<file path="config.mk">
export PLATFORM = asap7
export DESIGN_NAME = lsu_axi_ld_engine_flat
export DESIGN_NICKNAME = d
export VERILOG_FILES = /design/src/rtl/lsu_axi_ld_engine_pkg.sv /design/src/rtl/lsu_axi_ld_engine_if.sv /design/src/rtl/lsu_axi_ld_engine_row_pack.sv /design/src/rtl/lsu_axi_ld_engine.sv /design/src/flat_wrapper.sv
export SDC_FILE = /design/constraint.sdc
export NUM_CORES = 1
export LEC_CHECK = 0
export BUFFER_PORTS_ARGS = -buffer_cell BUFx4_ASAP7_75t_R
export CORE_AREA = 2 2 27.5 27.7
export CORNER = TC
export CTS_CLUSTER_DIAMETER = 50
export CTS_CLUSTER_SIZE = 10
export DETAILED_ROUTE_END_ITERATION = 12
export DIE_AREA = 0 0 29.5 29.7
export GPL_TIMING_DRIVEN = 0
export PLACE_DENSITY = 0.8
export RECOVER_POWER = 25
export SLEW_MARGIN = 30
export SYNTH_ARGS = -nofsm -noshare
export SYNTH_HDL_FRONTEND = slang
export SYNTH_HIERARCHICAL = 1
export SYNTH_MINIMUM_KEEP_SIZE = 0
export SYNTH_SLANG_ARGS = --single-unit
</file>
<file path="constraint.sdc">
# times in ps, capacitances in fF
create_clock -name clk -period 370 [get_ports clk]
set_clock_uncertainty 15 [all_clocks]
set_input_delay 37 -clock clk [delete_from_list [all_inputs] [get_ports clk]]
set_output_delay 37 -clock clk [all_outputs]
set_load 2 [all_outputs]
</file>
<file path="src/rtl/lsu_axi_ld_engine_pkg.sv">
// Shared AXI constants and enums for the LSU load engine.
package lsu_pkg;

  localparam logic [1:0] AXI_BURST_INCR = 2'b01;
  localparam logic [1:0] AXI_RESP_OKAY  = 2'b00;

  typedef enum logic [1:0] {
    IDLE = 2'd0,
    RUN  = 2'd1,
    DONE = 2'd2
  } lsu_ld_state_e;

  typedef enum logic {
    IRAM = 1'b0,
    WRAM = 1'b1
  } lsu_tgt_e;

endpackage

</file>
<file path="src/rtl/lsu_axi_ld_engine_if.sv">
// AXI read-address and read-data channels between the load engine (master) and the fabric (slave).
interface lsu_axi_ld_engine_if #(
  parameter int unsigned ID_W   = 8,
  parameter int unsigned ADDR_W = 10,
  parameter int unsigned AXI_DW = 64
);
  logic [ID_W-1:0]   lsu_axi_arid;
  logic [ADDR_W-1:0] lsu_axi_araddr;
  logic [7:0]        lsu_axi_arlen;
  logic [2:0]        lsu_axi_arsize;
  logic [1:0]        lsu_axi_arburst;
  logic              lsu_axi_arvld;
  logic              axi_lsu_arrdy;
  logic [ID_W-1:0]   axi_lsu_rid;
  logic [AXI_DW-1:0] axi_lsu_rdata;
  logic [1:0]        axi_lsu_rresp;
  logic              axi_lsu_rlast;
  logic              axi_lsu_rvld;
  logic              lsu_axi_rrdy;

  modport master (
    output lsu_axi_arid, lsu_axi_araddr, lsu_axi_arlen, lsu_axi_arsize,
           lsu_axi_arburst, lsu_axi_arvld, lsu_axi_rrdy,
    input  axi_lsu_arrdy, axi_lsu_rid, axi_lsu_rdata, axi_lsu_rresp,
           axi_lsu_rlast, axi_lsu_rvld
  );

  modport slave (
    input  lsu_axi_arid, lsu_axi_araddr, lsu_axi_arlen, lsu_axi_arsize,
           lsu_axi_arburst, lsu_axi_arvld, lsu_axi_rrdy,
    output axi_lsu_arrdy, axi_lsu_rid, axi_lsu_rdata, axi_lsu_rresp,
           axi_lsu_rlast, axi_lsu_rvld
  );
endinterface

</file>
<file path="src/rtl/lsu_axi_ld_engine_row_pack.sv">
// Packs R beats into a row, counts beats and flags rlast mismatches.
// Optional LSU_LD_RRESP_CHK_EN: non-OKAY beats are zeroed and flagged as errors.
module lsu_ld_row_pack
  import lsu_pkg::*;
#(
  parameter int unsigned AXI_DW = 64,
  parameter int unsigned ROW_W  = 128
) (
  input  logic              clk,
  input  logic              rst_n,
  input  logic              clr_i,
  input  logic              beat_vld_i,
  input  logic [AXI_DW-1:0] rdata_i,
  input  logic [1:0]        rresp_i,
  input  logic              rlast_i,
  output logic [ROW_W-1:0]  row_o,
  output logic              err_o
);

  localparam int unsigned BPR   = ROW_W / AXI_DW;
  localparam int unsigned CNT_W = $clog2(BPR + 1);

  logic [CNT_W-1:0]  cnt_q, cnt_d;
  logic [ROW_W-1:0]  buf_q, buf_d;
  logic [AXI_DW-1:0] beat;
  logic              resp_err;
  logic              mism;

`ifdef LSU_LD_RRESP_CHK_EN
  always_comb begin
    beat     = (rresp_i != AXI_RESP_OKAY) ? '0 : rdata_i;
    resp_err = beat_vld_i && (rresp_i != AXI_RESP_OKAY);
  end
`else
  logic unused_rresp;
  assign unused_rresp = ^rresp_i;
  always_comb begin
    beat     = rdata_i;
    resp_err = 1'b0;
  end
`endif

  // The counter saturates at BPR so surplus beats of an overlong burst are dropped, not wrapped.
  always_comb begin
    row_o = buf_q;
    for (int unsigned k = 0; k < BPR; k++) begin
      if (cnt_q == CNT_W'(k)) row_o[k*AXI_DW +: AXI_DW] = beat;
    end
    mism  = beat_vld_i && (rlast_i != (cnt_q == CNT_W'(BPR - 1)));
    err_o = mism | resp_err;

    cnt_d = cnt_q;
    buf_d = buf_q;
    if (clr_i) begin
      cnt_d = '0;
      buf_d = '0;
    end else if (beat_vld_i) begin
      if (rlast_i) begin
        cnt_d = '0;
        buf_d = '0;
      end else begin
        buf_d = row_o;
        if (cnt_q != CNT_W'(BPR)) cnt_d = cnt_q + CNT_W'(1);
      end
    end
  end

  always_ff @(posedge clk or negedge rst_n) begin
    if (!rst_n) begin
      cnt_q <= '0;
      buf_q <= '0;
    end else begin
      cnt_q <= cnt_d;
      buf_q <= buf_d;
    end
  end

endmodule

</file>
<file path="src/rtl/lsu_axi_ld_engine.sv">
// LSU load engine: one INCR read burst per row, packed rows written to IRAM/WRAM with one-hot strobes.
// Optional LSU_LD_RRESP_CHK_EN enables rresp error checking in the row packer.
module lsu_axi_ld_engine
  import lsu_pkg::*;
#(
  parameter int unsigned AXI_DW  = 64,
  parameter int unsigned ROW_W   = 128,
  parameter int unsigned ROWS    = 16,
  parameter int unsigned ADDR_W  = 10,
  parameter int unsigned ID_W    = 8,
  parameter int unsigned MAX_OST = 4
) (
  input  logic                     clk,
  input  logic                     rst_n,
  input  logic                     cmd_vld,
  output logic                     cmd_rdy,
  input  logic                     cmd_tgt,
  input  logic [ADDR_W-1:0]        cmd_addr,
  input  logic [7:0]               cmd_num,
  input  logic [$clog2(ROWS)-1:0]  cmd_row0,
  lsu_axi_ld_engine_if.master      axi,
  output logic [ROWS-1:0]          lsu_mxu_iram_vld,
  output logic [ROWS-1:0]          lsu_mxu_wram_vld,
  output logic [ROW_W-1:0]         lsu_mxu_iram_pld,
  output logic [ROW_W-1:0]         lsu_mxu_wram_pld,
  output logic                     ld_done,
  output logic                     ld_err
);

  localparam int unsigned BPR   = ROW_W / AXI_DW;
  localparam int unsigned ROW_B = ROW_W / 8;
  localparam int unsigned RW    = $clog2(ROWS);

  lsu_ld_state_e     state_q, state_d;
  lsu_tgt_e          tgt_q, tgt_d;
  logic [ADDR_W-1:0] addr_q, addr_d;
  logic [7:0]        num_q, num_d;
  logic [7:0]        issued_q, issued_d;
  logic [7:0]        rows_q, rows_d;
  logic [RW-1:0]     row_q, row_d;
  logic [3:0]        ost_q, ost_d;
  logic              err_q, err_d;
  logic              done_q, done_d;
  logic [ROWS-1:0]   iram_vld_q, iram_vld_d, wram_vld_q, wram_vld_d;
  logic [ROW_W-1:0]  iram_pld_q, iram_pld_d, wram_pld_q, wram_pld_d;

  logic             cmd_acc, ar_vld, ar_hs, r_rdy, r_hs, rl_hs, last_row;
  logic [ROW_W-1:0] row_nxt;
  logic             pk_err;
  logic             unused_rid;

  assign cmd_acc  = cmd_vld && (state_q == IDLE);
  assign ar_vld   = (state_q == RUN) && (issued_q < num_q) && (ost_q < 4'(MAX_OST));
  assign ar_hs    = ar_vld && axi.axi_lsu_arrdy;
  assign r_rdy    = (state_q == RUN);
  assign r_hs     = r_rdy && axi.axi_lsu_rvld;
  assign rl_hs    = r_hs && axi.axi_lsu_rlast;
  assign last_row = rl_hs && (rows_q == num_q - 8'd1);

  // AR payload derives only from registers that cannot change while arvld waits for arrdy.
  assign axi.lsu_axi_arid    = '0;
  assign axi.lsu_axi_araddr  = addr_q + ADDR_W'(issued_q) * ADDR_W'(ROW_B);
  assign axi.lsu_axi_arlen   = 8'(BPR - 1);
  assign axi.lsu_axi_arsize  = 3'($clog2(AXI_DW / 8));
  assign axi.lsu_axi_arburst = AXI_BURST_INCR;
  assign axi.lsu_axi_arvld   = ar_vld;
  assign axi.lsu_axi_rrdy    = r_rdy;
  assign unused_rid          = ^axi.axi_lsu_rid;

  assign cmd_rdy          = (state_q == IDLE);
  assign lsu_mxu_iram_vld = iram_vld_q;
  assign lsu_mxu_wram_vld = wram_vld_q;
  assign lsu_mxu_iram_pld = iram_pld_q;
  assign lsu_mxu_wram_pld = wram_pld_q;
  assign ld_done          = done_q;
  assign ld_err           = err_q;

  lsu_ld_row_pack #(
    .AXI_DW(AXI_DW),
    .ROW_W (ROW_W)
  ) u_row_pack (
    .clk       (clk),
    .rst_n     (rst_n),
    .clr_i     (cmd_acc),
    .beat_vld_i(r_hs),
    .rdata_i   (axi.axi_lsu_rdata),
    .rresp_i   (axi.axi_lsu_rresp),
    .rlast_i   (axi.axi_lsu_rlast),
    .row_o     (row_nxt),
    .err_o     (pk_err)
  );

  always_comb begin
    state_d = state_q;
    case (state_q)
      IDLE:    if (cmd_acc) state_d = (cmd_num == 8'd0) ? DONE : RUN;
      RUN:     if (last_row) state_d = DONE;
      DONE:    state_d = IDLE;
      default: state_d = IDLE;
    endcase
  end

  always_comb begin
    tgt_d      = tgt_q;
    addr_d     = addr_q;
    num_d      = num_q;
    issued_d   = issued_q;
    rows_d     = rows_q;
    row_d      = row_q;
    ost_d      = ost_q;
    err_d      = err_q;
    iram_pld_d = iram_pld_q;
    wram_pld_d = wram_pld_q;
    iram_vld_d = '0;
    wram_vld_d = '0;
    done_d     = last_row || ((state_q == DONE) && (num_q == 8'd0));

    if (cmd_acc) begin
      tgt_d    = lsu_tgt_e'(cmd_tgt);
      addr_d   = cmd_addr;
      num_d    = cmd_num;
      issued_d = '0;
      rows_d   = '0;
      row_d    = cmd_row0;
      ost_d    = '0;
      err_d    = 1'b0;
    end else begin
      if (ar_hs) issued_d = issued_q + 8'd1;
      if (ar_hs && !rl_hs) ost_d = ost_q + 4'd1;
      else if (!ar_hs && rl_hs) ost_d = ost_q - 4'd1;
      if (r_hs && pk_err) err_d = 1'b1;
      if (rl_hs) begin
        rows_d = rows_q + 8'd1;
        row_d  = row_q + RW'(1);
        if (tgt_q == IRAM) begin
          iram_vld_d = ROWS'(1) << row_q;
          iram_pld_d = row_nxt;
        end else begin
          wram_vld_d = ROWS'(1) << row_q;
          wram_pld_d = row_nxt;
        end
      end
    end
  end

  always_ff @(posedge clk or negedge rst_n) begin
    if (!rst_n) begin
      state_q    <= IDLE;
      tgt_q      <= IRAM;
      addr_q     <= '0;
      num_q      <= '0;
      issued_q   <= '0;
      rows_q     <= '0;
      row_q      <= '0;
      ost_q      <= '0;
      err_q      <= 1'b0;
      done_q     <= 1'b0;
      iram_vld_q <= '0;
      wram_vld_q <= '0;
      iram_pld_q <= '0;
      wram_pld_q <= '0;
    end else begin
      state_q    <= state_d;
      tgt_q      <= tgt_d;
      addr_q     <= addr_d;
      num_q      <= num_d;
      issued_q   <= issued_d;
      rows_q     <= rows_d;
      row_q      <= row_d;
      ost_q      <= ost_d;
      err_q      <= err_d;
      done_q     <= done_d;
      iram_vld_q <= iram_vld_d;
      wram_vld_q <= wram_vld_d;
      iram_pld_q <= iram_pld_d;
      wram_pld_q <= wram_pld_d;
    end
  end

endmodule
</file>
<file path="src/flat_wrapper.sv">
// flat-port wrapper written by rule: the top's interface ports become plain ports
module lsu_axi_ld_engine_flat import lsu_pkg::*;
#(
  parameter int unsigned AXI_DW  = 64,
  parameter int unsigned ROW_W   = 128,
  parameter int unsigned ROWS    = 16,
  parameter int unsigned ADDR_W  = 10,
  parameter int unsigned ID_W    = 8,
  parameter int unsigned MAX_OST = 4
)
  (clk, rst_n, cmd_vld, cmd_rdy, cmd_tgt, cmd_addr, cmd_num, cmd_row0, lsu_mxu_iram_vld, lsu_mxu_wram_vld, lsu_mxu_iram_pld, lsu_mxu_wram_pld, ld_done, ld_err, axi_lsu_axi_arid, axi_lsu_axi_araddr, axi_lsu_axi_arlen, axi_lsu_axi_arsize, axi_lsu_axi_arburst, axi_lsu_axi_arvld, axi_lsu_axi_rrdy, axi_axi_lsu_arrdy, axi_axi_lsu_rid, axi_axi_lsu_rdata, axi_axi_lsu_rresp, axi_axi_lsu_rlast, axi_axi_lsu_rvld);
  lsu_axi_ld_engine_if #(.ID_W(ID_W), .ADDR_W(ADDR_W), .AXI_DW(AXI_DW)) axi_i ();
  input  logic clk;
  input  logic rst_n;
  input  logic cmd_vld;
  output logic cmd_rdy;
  input  logic cmd_tgt;
  input  logic [ADDR_W-1:0] cmd_addr;
  input  logic [7:0] cmd_num;
  input  logic [$clog2(ROWS)-1:0] cmd_row0;
  output logic [ROWS-1:0] lsu_mxu_iram_vld;
  output logic [ROWS-1:0] lsu_mxu_wram_vld;
  output logic [ROW_W-1:0] lsu_mxu_iram_pld;
  output logic [ROW_W-1:0] lsu_mxu_wram_pld;
  output logic ld_done;
  output logic ld_err;
  output wire logic [$bits(axi_i.lsu_axi_arid)-1:0] axi_lsu_axi_arid;
  output wire logic [$bits(axi_i.lsu_axi_araddr)-1:0] axi_lsu_axi_araddr;
  output wire logic [$bits(axi_i.lsu_axi_arlen)-1:0] axi_lsu_axi_arlen;
  output wire logic [$bits(axi_i.lsu_axi_arsize)-1:0] axi_lsu_axi_arsize;
  output wire logic [$bits(axi_i.lsu_axi_arburst)-1:0] axi_lsu_axi_arburst;
  output wire logic [$bits(axi_i.lsu_axi_arvld)-1:0] axi_lsu_axi_arvld;
  output wire logic [$bits(axi_i.lsu_axi_rrdy)-1:0] axi_lsu_axi_rrdy;
  input wire logic [$bits(axi_i.axi_lsu_arrdy)-1:0] axi_axi_lsu_arrdy;
  input wire logic [$bits(axi_i.axi_lsu_rid)-1:0] axi_axi_lsu_rid;
  input wire logic [$bits(axi_i.axi_lsu_rdata)-1:0] axi_axi_lsu_rdata;
  input wire logic [$bits(axi_i.axi_lsu_rresp)-1:0] axi_axi_lsu_rresp;
  input wire logic [$bits(axi_i.axi_lsu_rlast)-1:0] axi_axi_lsu_rlast;
  input wire logic [$bits(axi_i.axi_lsu_rvld)-1:0] axi_axi_lsu_rvld;
  assign axi_lsu_axi_arid = axi_i.lsu_axi_arid;
  assign axi_lsu_axi_araddr = axi_i.lsu_axi_araddr;
  assign axi_lsu_axi_arlen = axi_i.lsu_axi_arlen;
  assign axi_lsu_axi_arsize = axi_i.lsu_axi_arsize;
  assign axi_lsu_axi_arburst = axi_i.lsu_axi_arburst;
  assign axi_lsu_axi_arvld = axi_i.lsu_axi_arvld;
  assign axi_lsu_axi_rrdy = axi_i.lsu_axi_rrdy;
  assign axi_i.axi_lsu_arrdy = axi_axi_lsu_arrdy;
  assign axi_i.axi_lsu_rid = axi_axi_lsu_rid;
  assign axi_i.axi_lsu_rdata = axi_axi_lsu_rdata;
  assign axi_i.axi_lsu_rresp = axi_axi_lsu_rresp;
  assign axi_i.axi_lsu_rlast = axi_axi_lsu_rlast;
  assign axi_i.axi_lsu_rvld = axi_axi_lsu_rvld;
  lsu_axi_ld_engine #(.AXI_DW(AXI_DW), .ROW_W(ROW_W), .ROWS(ROWS), .ADDR_W(ADDR_W), .ID_W(ID_W), .MAX_OST(MAX_OST)) u_core (.clk(clk), .rst_n(rst_n), .cmd_vld(cmd_vld), .cmd_rdy(cmd_rdy), .cmd_tgt(cmd_tgt), .cmd_addr(cmd_addr), .cmd_num(cmd_num), .cmd_row0(cmd_row0), .axi(axi_i), .lsu_mxu_iram_vld(lsu_mxu_iram_vld), .lsu_mxu_wram_vld(lsu_mxu_wram_vld), .lsu_mxu_iram_pld(lsu_mxu_iram_pld), .lsu_mxu_wram_pld(lsu_mxu_wram_pld), .ld_done(ld_done), .ld_err(ld_err));
endmodule
</file>
==> impl_metrics.env, run 1 <==
export IMPL_final_antenna_net_count=0
export IMPL_dr_pass1_iters=6
export IMPL_leakage_nw=338
export IMPL_drc=0
export IMPL_die_width_um=29.5
export IMPL_clock_latency_ps=102
export IMPL_violations="slew limit, setup timing"
export IMPL_max_freq_ghz=2.09
export IMPL_final_util_pct=67.0
export IMPL_place_ws_ps=-68.1
export IMPL_syn_area_per_cell_um2=0.143
export IMPL_gp_congestion=0.593
export IMPL_crit_family="adder cells"
export IMPL_p_per_area_nw_per_um2=17400
export IMPL_fp_coreArea_um2=646
export IMPL_r2r_end="u_core/ost_q[2]"
export IMPL_synth_seq_cells=465
export IMPL_port_buffers=395
export IMPL_die_area_um2=876
export IMPL_yosysTopAreaCellShare_pct=54.7
export IMPL_start_util_pct=49.9
export IMPL_holdPathEnd="u_core/u_row_pack/buf_q[66]"
export IMPL_slew_headroom_pct=-42.7
export IMPL_rrSetupSlack_ps=-44
export IMPL_routed_wl_mm=9.55
export IMPL_wirelength_m2_mm=2.88
export IMPL_min_period_over_period_pct=129
export IMPL_critPathRequiredTime_ps=318
export IMPL_vdd_ir_drop_max_mv=6.65
export IMPL_root_buffer="BUFx8"
export IMPL_htreeDepth=2
export IMPL_end_kind="primary output"
export IMPL_maxCapViolCount=0
export IMPL_finalNonFillerCells=3737
export IMPL_worstMarginPinSlew_ps=457
export IMPL_setup_viol=104
export IMPL_num_vias=26000
export IMPL_hpwl_mm=6.83
export IMPL_critPathKind="register to primary output"
export IMPL_grt_max_degree=98
export IMPL_wl_m4_mm=1.40
export IMPL_timing_rr_start="u_core/issued_q[0]"
export IMPL_worst_path_max_delay_cell="DFFASRHQNx1"
export IMPL_first_iter_violations=597
export IMPL_routed_via_density=6.95
export IMPL_cts_tree="done"
export IMPL_synth_area_leaders="DFFASRHQNx1, AO21x1, INVx1"
export IMPL_worstHoldStart="axi_axi_lsu_rdata[2]"
export IMPL_slew_violations=329
export IMPL_critPathMaxFanout=2
export IMPL_grt_overflow_total=0
export IMPL_synthCells=2253
export IMPL_place_inst=3372
export IMPL_final_layout_size_suffix_gt1_share_pct=36.5
export IMPL_rows=94
export IMPL_pin_count=427
export IMPL_hold_violations=0
export IMPL_grtUsageTotal_pct=12.6
export IMPL_finalCriticalPeriod_ps=479
export IMPL_status="finished, violations left"
export IMPL_timing_hold_ws_ps=4.57
export IMPL_cp_slowest_stage_delay_ps=58
export IMPL_crit_buf_inv=4
export IMPL_dr_wl_m3_mm=4.83
export IMPL_n_antenna_cell=0
export IMPL_fin_nets=3607
export IMPL_grt_pass1_vias=23800
export IMPL_routedWlPerCell_um=2.55
export IMPL_synth_async_reset_ratio_pct=100
export IMPL_synth_warnings=34
export IMPL_place_area_um2=393
export IMPL_hold_path_depth=5
export IMPL_crit_top_cell="FAx1"
export IMPL_worst_slack_ps=-109
export IMPL_worstSetupPathDepth=11
export IMPL_setup_tns_ps=-6881
export IMPL_cp_arrival_ps=427
export IMPL_chipHeight_um=29.7
export IMPL_grt_pass1_wl_mm=14.1
export IMPL_synth_main_ff_cell="DFFASRHQNx1"
export IMPL_ff2ff_path_depth=12
export IMPL_rsz0062_at_grt="true"
export IMPL_clk_pin_slew_worst_paths_ps=12
export IMPL_yosysUniqueCellTypes=42
export IMPL_ys_seq_area_share_pct=54.7
export IMPL_power_mw=7.52
export IMPL_synth_area_um2=322
export IMPL_cts_sinks=465
export IMPL_post_route_cell_area_um2=432
export IMPL_syn_to_final_growth_pct=34.1
export IMPL_hold_class="input port to register"
export IMPL_cp_start_kind="register"
export IMPL_cp_cell_sequence="BUFx6f, NOR2x2, FAx1, INVx1, FAx1, INVx1, FAx1, FAx1, XNOR2x2, XNOR2x2, BUFx6f"
export IMPL_cts_buffer_depth=3
export IMPL_numCtsBuffers=52
export IMPL_yosys_area_top_type="DFFASRHQNx1"
[state kept, by name, indices dropped and copies added, names as in the netlist, 8 cells and up]
| name | cells |
|---|---|
| u_core/lsu_mxu_wram_vld | 16 |
| u_core/lsu_mxu_iram_vld | 16 |
| u_core/issued_q | 8 |
| u_core/u_row_pack/buf_q | 128 |
| u_core/lsu_mxu_iram_pld | 128 |
| u_core/num_q | 8 |
| u_core/addr_q | 10 |
| u_core/rows_q | 8 |
| u_core/lsu_mxu_wram_pld | 128 |
[power breakdown]
group          switching, mW  internal, mW  total, mW
registers              0.275          2.08       2.36
clock network          0.594         0.934       1.53
logic                   1.89          1.74       3.63
total                   2.76          4.76       7.52
[placed cells by master (no fill, tap or decap), drive strengths merged, types with 10 or more instances in the layout]
master     netlist  layout
NOR2           149     149
AND3           156     156
AND4            17      17
XNOR2           11      11
AND2           163     163
AO22           128     128
INV            472     475
OA21            10      10
TIELO            1      17
TIEHI            2     469
XOR2            12      12
DFFASRHQN      465     465
AO21           415     415
BUF            171     933
OR3             17      17
[kinds of logic (layout without fill, tap and decap cells)]
kind of cell	after synthesis	count (layout)	share of synthesized area [%]
other	3	486	0.0407
DFF	465	465	54.7
and+or+nand+nor	537	537	14.9
adders and majority gates	5	5	0.317
buffers and inverters	643	1408	10.6
xor gates and xnor gates	23	23	1.15
AOI/OAI and AO/OA	577	577	18.3
[worst max-delay path by stage]
stage	start	endpoint	slack, ps
6_report	u_core/issued_q[0]	axi_lsu_axi_araddr[9]	-109
5_1_grt	u_core/issued_q[0]	axi_lsu_axi_araddr[9]	-126
4_1_cts	u_core/issued_q[0]	axi_lsu_axi_araddr[9]	-121
3_5_place_dp	u_core/state_q[1]	u_core/u_row_pack/buf_q[89]	-68
3_3_place_gp	rst_n	u_core/lsu_mxu_iram_vld[3]	-162
2_1_floorplan	u_core/issued_q[4]	u_core/ost_q[2]	3
[routing by layer]
| layer | vias to the layer above | track usage, % | share of wire (%) |
|---|---|---|---|
| M6 | 2 | 0 | 0 |
| M3 | 2437 | 26.8 | 51 |
| M4 | 374 | 5.11 | 15 |
| M2 | 14100 | 26.3 | 30 |
| M1 | 9095 | - | - |
| M5 | 2 | 3.57 | 4.6 |
| M7 | - | 0.0441 | 0.031 |
[cell usage after synthesis (all sizes together) (7+ instances only)]
cell type / n
AND4: 17
OR2: 8
BUF: 171
AND3: 156
OR3: 17
AND5: 8
NOR2: 149
DFFASRHQN: 465
XNOR2: 11
AND2: 163
INV: 472
OA211: 7
AO21: 415
AO22: 128
XOR2: 12
NAND2: 8
OA21: 10
[final cells by class]
| cell class | instances | area, um2 |
|---|---|---|
| Buffer | 171 | 14.2 |
| Clock buffer | 53 | 16.3 |
| Clock inverter | 3 | 0.379 |
| Fill cell | 2947 | 213 |
| Inverter | 472 | 20.7 |
| Multi-Input combinational cell | 1142 | 112 |
| Sequential cell | 465 | 176 |
| Tap cell | 236 | 6.88 |
| Tie cell | 486 | 21.3 |
| Timing Repair Buffer | 709 | 64.2 |
[repair_timing]
item                                   in CTS  in global routing
setup endpoints to repair                 138                271
pin swaps                                  10                  9
setup buffers                              10                  3
endpoints found under the hold margin     790                 47
hold buffers                              292                  4
gates resized for setup                    15                 13
[worst register-to-register path, delay by kind of cell (launching register included)]
family          cells  stage delay, ps
compound gates      4             143
buf+inv             4              83
simple gates        3              82
flops               1              60
fa+ha+maj           1              25
Note: power is estimated with default switching activity, not from simulation.
==> run 2, diff against run 1 <==
--- a/config.mk
+++ b/config.mk
@@ -9,12 +9,12 @@
 export CORE_AREA = 2 2 27.5 27.7
 export CORNER = TC
 export CTS_CLUSTER_DIAMETER = 50
-export CTS_CLUSTER_SIZE = 10
 export DETAILED_ROUTE_END_ITERATION = 12
 export DIE_AREA = 0 0 29.5 29.7
 export GPL_TIMING_DRIVEN = 0
 export PLACE_DENSITY = 0.8
 export RECOVER_POWER = 25
+export SETUP_SLACK_MARGIN = 20.0
 export SLEW_MARGIN = 30
 export SYNTH_ARGS = -nofsm -noshare
 export SYNTH_HDL_FRONTEND = slang
==> run 2 against run 1 <==
  * The run still ends with slew limit, setup timing unresolved
  * Critical path depth stayed put
  * Utilization is 1.2 points higher
  * Die area stayed put
  * Sequential cell count stayed put
  * Fmax is 0.50% lower
  * Global-route usage is 0.19 points higher
  * Design area is 1.9% higher
  * Worst hold slack worse by 0.24 ps
  * Total power is 3.1% lower
  * Wire length is 3.3% higher
  * Critical endpoint unchanged
  * Final cell count is 1.3% higher
==> impl_metrics.env, run 2 (same netlist as run 1, synthesis figures left out) <==
export IMPL_cp_arrival_ps=429
export IMPL_p_comb_share_pct=53.0
export IMPL_hpwl_mm=6.83
export IMPL_clock_latency_ps=102
export IMPL_grt_max_degree=98
export IMPL_die_width_um=29.5
export IMPL_end_kind="primary output"
export IMPL_num_vias=26500
export IMPL_drc=0
export IMPL_fp_coreArea_um2=646
export IMPL_gp_congestion=0.590
export IMPL_syn_to_final_growth_pct=36.6
export IMPL_chipHeight_um=29.7
export IMPL_worst_path_max_delay_cell="DFFASRHQNx1"
export IMPL_cp_cell_sequence="BUFx3, NOR2x2, FAx1, INVx1, FAx1, INVx1, FAx1, FAx1, XNOR2x2, XNOR2x2, BUFx6f"
export IMPL_critPathKind="register to primary output"
export IMPL_crit_buf_inv=4
export IMPL_cp_slowest_stage_delay_ps=55
export IMPL_cp_start_kind="register"
export IMPL_numCtsBuffers=26
export IMPL_worst_slack_ps=-111
export IMPL_hold_violations=0
export IMPL_violations="slew limit, setup timing"
export IMPL_p_clk_share_pct=14.7
export IMPL_setup_tns_ps=-9181
export IMPL_slew_violations=125
export IMPL_crit_top_cell="FAx1"
export IMPL_p_seq_share_pct=32.2
export IMPL_routedWlPerCell_um=2.60
export IMPL_slew_headroom_pct=-49.0
export IMPL_leakage_nw=360
export IMPL_fin_nets=3645
export IMPL_critPathMaxFanout=2
export IMPL_pin_count=427
export IMPL_fillers=2902
export IMPL_switching_share_pct=37.7
export IMPL_routed_wl_mm=9.86
export IMPL_vdd_ir_drop_max_mv=7.70
export IMPL_final_layout_size_suffix_gt1_share_pct=37.8
export IMPL_setup_viol=249
export IMPL_critPathRequiredTime_ps=318
export IMPL_rows=94
export IMPL_timing_hold_ws_ps=4.33
export IMPL_crit_family="adder cells"
export IMPL_cts_sinks=465
export IMPL_max_freq_ghz=2.08
export IMPL_min_period_over_period_pct=130
export IMPL_hold_class="input port to register"
export IMPL_maxCapViolCount=0
export IMPL_final_antenna_net_count=0
export IMPL_p_int_mw=4.54
export IMPL_finalCriticalPeriod_ps=481
export IMPL_grtUsageTotal_pct=12.8
export IMPL_dr_pass1_iters=4
export IMPL_first_iter_violations=636
export IMPL_cts_buffer_depth=3
export IMPL_htreeDepth=1
export IMPL_clk_pin_slew_worst_paths_ps=19
export IMPL_root_buffer="BUFx8"
export IMPL_routed_via_density=6.99
export IMPL_grt_overflow_total=0
export IMPL_n_antenna_cell=0
export IMPL_rsz0062_at_grt="true"
export IMPL_grt_pass1_vias=24000
export IMPL_final_common_cell="TIEHIx1"
export IMPL_p_per_area_nw_per_um2=16500
export IMPL_cts_tree="done"
export IMPL_final_cell_mix="TIEHIx1, INVx1, DFFASRHQNx1"
export IMPL_grt_pass1_wl_mm=14.3
export IMPL_status="finished, violations left"
export IMPL_die_area_um2=876
export IMPL_rrSetupSlack_ps=-51
export IMPL_port_buffers=395
export IMPL_start_util_pct=49.9
export IMPL_switching_power_mw=2.74
export IMPL_worstMarginPinSlew_ps=477
## run 2: power by group through the flow
| stage | Sequential [mW] | Combinational, mW | Clock (mW) |
|---|---|---|---|
| after floorplan | 2.34 | 2.30 | 0 |
| after global placement | 2.37 | 3.40 | 0 |
| after detailed placement | 2.37 | 3.45 | 0 |
| after CTS | 2.34 | 3.77 | 1.07 |
| after global routing | 2.37 | 4.00 | 1.11 |
| final | 2.35 | 3.86 | 1.07 |
## run 2: path summary, 6_finish.rpt
| path | start | end | depth (start not counted) |
|---|---|---|---|
| worst min-delay path | axi_axi_lsu_rdata[17] | u_core/u_row_pack/buf_q[17] | 5 |
| min in group asynchronous | rst_n | u_core/lsu_mxu_wram_pld[90] | 5 |
| worst max-delay path | u_core/issued_q[0] | axi_lsu_axi_araddr[9] | 11 |
| max in group asynchronous | rst_n | u_core/u_row_pack/buf_q[124] | 8 |
| worst max register to register | u_core/issued_q[0] | u_core/ost_q[2] | 13 |
| worst min register to register | u_core/issued_q[7] | u_core/issued_q[7] | 1 |
## run 2: routing by layer
metal	GRT usage [%]	vias to the layer above	wire, um
M1	-	9183	-
M2	28.1	14400	3040
M3	27.9	2578	5100
M4	4.22	336	1430
M5	2.20	0	291
M6	0	0	0
M7	0	-	0
## run 2: worst reg2reg max path, delay by kind of cell (launching register included)
family,cells,stage delay (ps)
adders and majority gates,1,27
and+or+nand+nor,3,82
AOI/OAI and AO/OA,4,145
DFF,1,56
buffers and inverters,5,92
## run 2: layout make-up
class | count | area (um2) | share of cell area, %
multi-input combinational | 1142 | 113 | 25.6
buffer | 171 | 18.4 | 4.19
sequential | 465 | 176 | 40.0
tap | 236 | 6.88 | 1.56
clock buffer | 35 | 9.55 | 2.17
clock inverter | 7 | 0.612 | 0.139
timing repair buffer | 773 | 74.1 | 16.8
inverter | 472 | 20.8 | 4.72
tie | 486 | 21.3 | 4.83
## run 2: per-stage QoR
stage	cells	worst slack (ps)	power, mW	util, %	instance area (um2)
after detailed placement	3372	-50.0	5.83	61.0	394
after floorplan	2736	3.59	4.63	-	344
final	3787	-111	7.28	68.2	440
after global placement	3367	-141	5.77	60.6	391
after global routing	3787	-126	7.48	68.2	440
after CTS	3756	-117	7.18	67.7	437
## run 2: repair_timing
item | in CTS | in global routing
setup endpoints to repair | 373 | 268
hold endpoints to repair | 629 | 15
hold buffers | 287 | 9
setup buffers | 33 | 17
gates resized for setup | 166 | 47
cloned | 22 | 5
pin swaps | 43 | 81
==> run 3, diff against run 2 <==
--- a/config.mk
+++ b/config.mk
@@ -6,13 +6,15 @@
 export NUM_CORES = 1
 export LEC_CHECK = 0
 export BUFFER_PORTS_ARGS = -buffer_cell BUFx4_ASAP7_75t_R
-export CORE_AREA = 2 2 27.5 27.7
+export CELL_PAD_IN_SITES_DETAIL_PLACEMENT = 0
+export CELL_PAD_IN_SITES_GLOBAL_PLACEMENT = 1
+export CORE_AREA = 2 2 30.2 30.4
 export CORNER = TC
 export CTS_CLUSTER_DIAMETER = 50
 export DETAILED_ROUTE_END_ITERATION = 12
-export DIE_AREA = 0 0 29.5 29.7
+export DIE_AREA = 0 0 32.2 32.4
 export GPL_TIMING_DRIVEN = 0
-export PLACE_DENSITY = 0.8
+export PLACE_DENSITY = 0.81
 export RECOVER_POWER = 25
 export SETUP_SLACK_MARGIN = 20.0
 export SLEW_MARGIN = 30
==> run 3 against run 2 <==
  * Clock-buffer cell count grew 3
  * Utilization shrank 13 points
  * Via count shrank 3.7%
  * Total power shrank 1.4%
  * Non-clock buffer count shrank 9
  * Design area shrank 0.60%
  * Sequential share of layout area grew 0.24 points
  * The run still ends with slew limit, setup timing unresolved
  * Critical path type is now input port to async pin
  * Sequential power is essentially flat
  * Largest cell class unchanged
  * Fmax grew 1.1%
==> impl_metrics.env, run 3 (same netlist as run 1, synthesis figures left out) <==
export IMPL_wirelength_m2_mm=3.59
export IMPL_cts_sinks=465
export IMPL_dr_wl_m3_mm=4.82
export IMPL_clk_pin_slew_worst_paths_ps=21
export IMPL_chipHeight_um=32.4
export IMPL_hpwl_mm=7.05
export IMPL_slew_violations=204
export IMPL_rsz0062_at_grt="true"
export IMPL_grtUsageTotal_pct=10.8
export IMPL_fp_coreArea_um2=790
export IMPL_n_antenna_cell=0
export IMPL_cp_arrival_ps=581
export IMPL_leakage_nw=351
export IMPL_min_period_over_period_pct=129
export IMPL_timing_hold_ws_ps=3.67
export IMPL_cts_buffer_depth=3
export IMPL_rows=104
export IMPL_final_cell_mix="TIEHIx1, INVx1, DFFASRHQNx1"
export IMPL_drc=0
export IMPL_p_per_area_nw_per_um2=16400
export IMPL_dr_pass1_iters=4
export IMPL_vdd_ir_drop_max_mv=5.57
export IMPL_clock_latency_ps=100
export IMPL_critPathKind="input port to async pin"
export IMPL_routedWlPerCell_um=2.59
export IMPL_hold_violations=0
export IMPL_slew_headroom_pct=-28.0
export IMPL_cts_tree="done"
export IMPL_fin_nets=3637
export IMPL_grt_pass1_wl_mm=14.1
export IMPL_htreeDepth=1
export IMPL_hold_class="input port to register"
export IMPL_critPathRequiredTime_ps=475
export IMPL_wl_m4_mm=1.10
export IMPL_finalCriticalPeriod_ps=476
export IMPL_cp_cell_sequence="BUFx2, BUFx2, BUFx2, BUFx12, BUFx2, BUFx24, BUFx3, BUFx24"
export IMPL_grt_overflow_total=0
export IMPL_grt_max_degree=96
export IMPL_violations="slew limit, setup timing"
export IMPL_fillers=4099
export IMPL_grt_pass1_vias=23300
export IMPL_port_buffers=395
export IMPL_start_util_pct=40.8
export IMPL_first_iter_violations=693
export IMPL_maxCapViolCount=0
export IMPL_worst_path_max_delay_cell="BUFx3"
export IMPL_setup_viol=163
export IMPL_worst_slack_ps=-106
export IMPL_worstMarginPinSlew_ps=410
export IMPL_die_width_um=32.2
export IMPL_final_layout_size_suffix_gt1_share_pct=37.6
export IMPL_end_kind="async pin"
export IMPL_num_vias=25500
export IMPL_syn_to_final_growth_pct=35.8
export IMPL_max_freq_ghz=2.10
export IMPL_power_mw=7.18
export IMPL_die_area_um2=1040
export IMPL_routed_via_density=6.70
export IMPL_status="finished, violations left"
export IMPL_final_antenna_net_count=0
export IMPL_critPathMaxFanout=95
export IMPL_pin_count=427
export IMPL_routed_wl_mm=9.86
export IMPL_final_util_pct=55.4
export IMPL_cp_start_kind="input port"
export IMPL_gp_congestion=0.581
export IMPL_numCtsBuffers=27
export IMPL_root_buffer="BUFx8"
export IMPL_crit_top_cell="BUFx2"
export IMPL_final_common_cell="TIEHIx1"
export IMPL_cp_slowest_stage_delay_ps=117
-- run 3: path summary, 6_finish.rpt --
| check | start | to | slack, ps | cells past startpoint |
|---|---|---|---|---|
| setup / recovery | rst_n | u_core/issued_q[3] | -106 | 8 |
| hold / removal | axi_axi_lsu_rdata[39] | u_core/u_row_pack/buf_q[39] | 4 | 5 |
| setup reg to reg | u_core/issued_q[0] | u_core/ost_q[2] | -59 | 14 |
| hold reg to reg | u_core/issued_q[7] | u_core/issued_q[7] | 50 | 1 |
| max in group clk | u_core/issued_q[0] | axi_lsu_axi_araddr[9] | -104 | 11 |
| min in group asynchronous | rst_n | u_core/lsu_mxu_iram_pld[25] | 26 | 5 |
-- run 3: cell type report --
| cell class | instances | area [um2] | share of cell area [%] |
|---|---|---|---|
| buffer | 171 | 16.8 | 3.85 |
| sequential | 465 | 176 | 40.3 |
| tie | 486 | 21.3 | 4.86 |
| tap | 261 | 7.61 | 1.74 |
| clock buffer | 38 | 9.89 | 2.26 |
| multi-input combinational | 1142 | 113 | 25.8 |
| clock inverter | 9 | 1.09 | 0.250 |
| timing repair buffer | 764 | 71.2 | 16.3 |
| inverter | 472 | 20.8 | 4.75 |
-- run 3: power by group --
| group | switching [mW] | internal (mW) | total (mW) | leakage, nW |
|---|---|---|---|---|
| clock network | 0.543 | 0.571 | 1.11 | 16.4 |
| logic | 1.90 | 1.82 | 3.72 | 263 |
| registers | 0.268 | 2.07 | 2.34 | 72.3 |
| total | 2.71 | 4.46 | 7.18 | 351 |
-- run 3: metal layers --
metal | share of wire, % | global-route usage [%] | up-vias
M4 | 11 | 3.26 | 313
M7 | 0 | 0 | -
M3 | 49 | 22.6 | 1836
M5 | 3.5 | 2.05 | 2
M6 | 0 | 0 | 0
M2 | 36 | 24.6 | 14200
M1 | - | - | 9171
-- run 3: timing repair --
action	in CTS	in global routing
hold endpoints to repair	533	14
endpoints found under the setup margin	389	221
setup buffers	18	18
resized for setup	58	89
pin swaps	13	54
cloned	3	15
hold buffers	305	5
-- run 3: worst max-delay path: cells and delay by family --
kind / cells / cell delay, ps
buffers and inverters: 8 / 404
-- run 3: stage by stage --
| step | instances | TNS (ps) | area [um2] | setup slack, ps |
|---|---|---|---|---|
| floorplan | 2736 | 0 | 344 | 3.59 |
| global placement | 3392 | -60427 | 392 | -174 |
| detailed placement | 3397 | -6557 | 394 | -50.5 |
| CTS | 3770 | -377 | 431 | -122 |
| global route | 3808 | -10065 | 438 | -125 |
| finish | 3808 | -8726 | 438 | -106 |
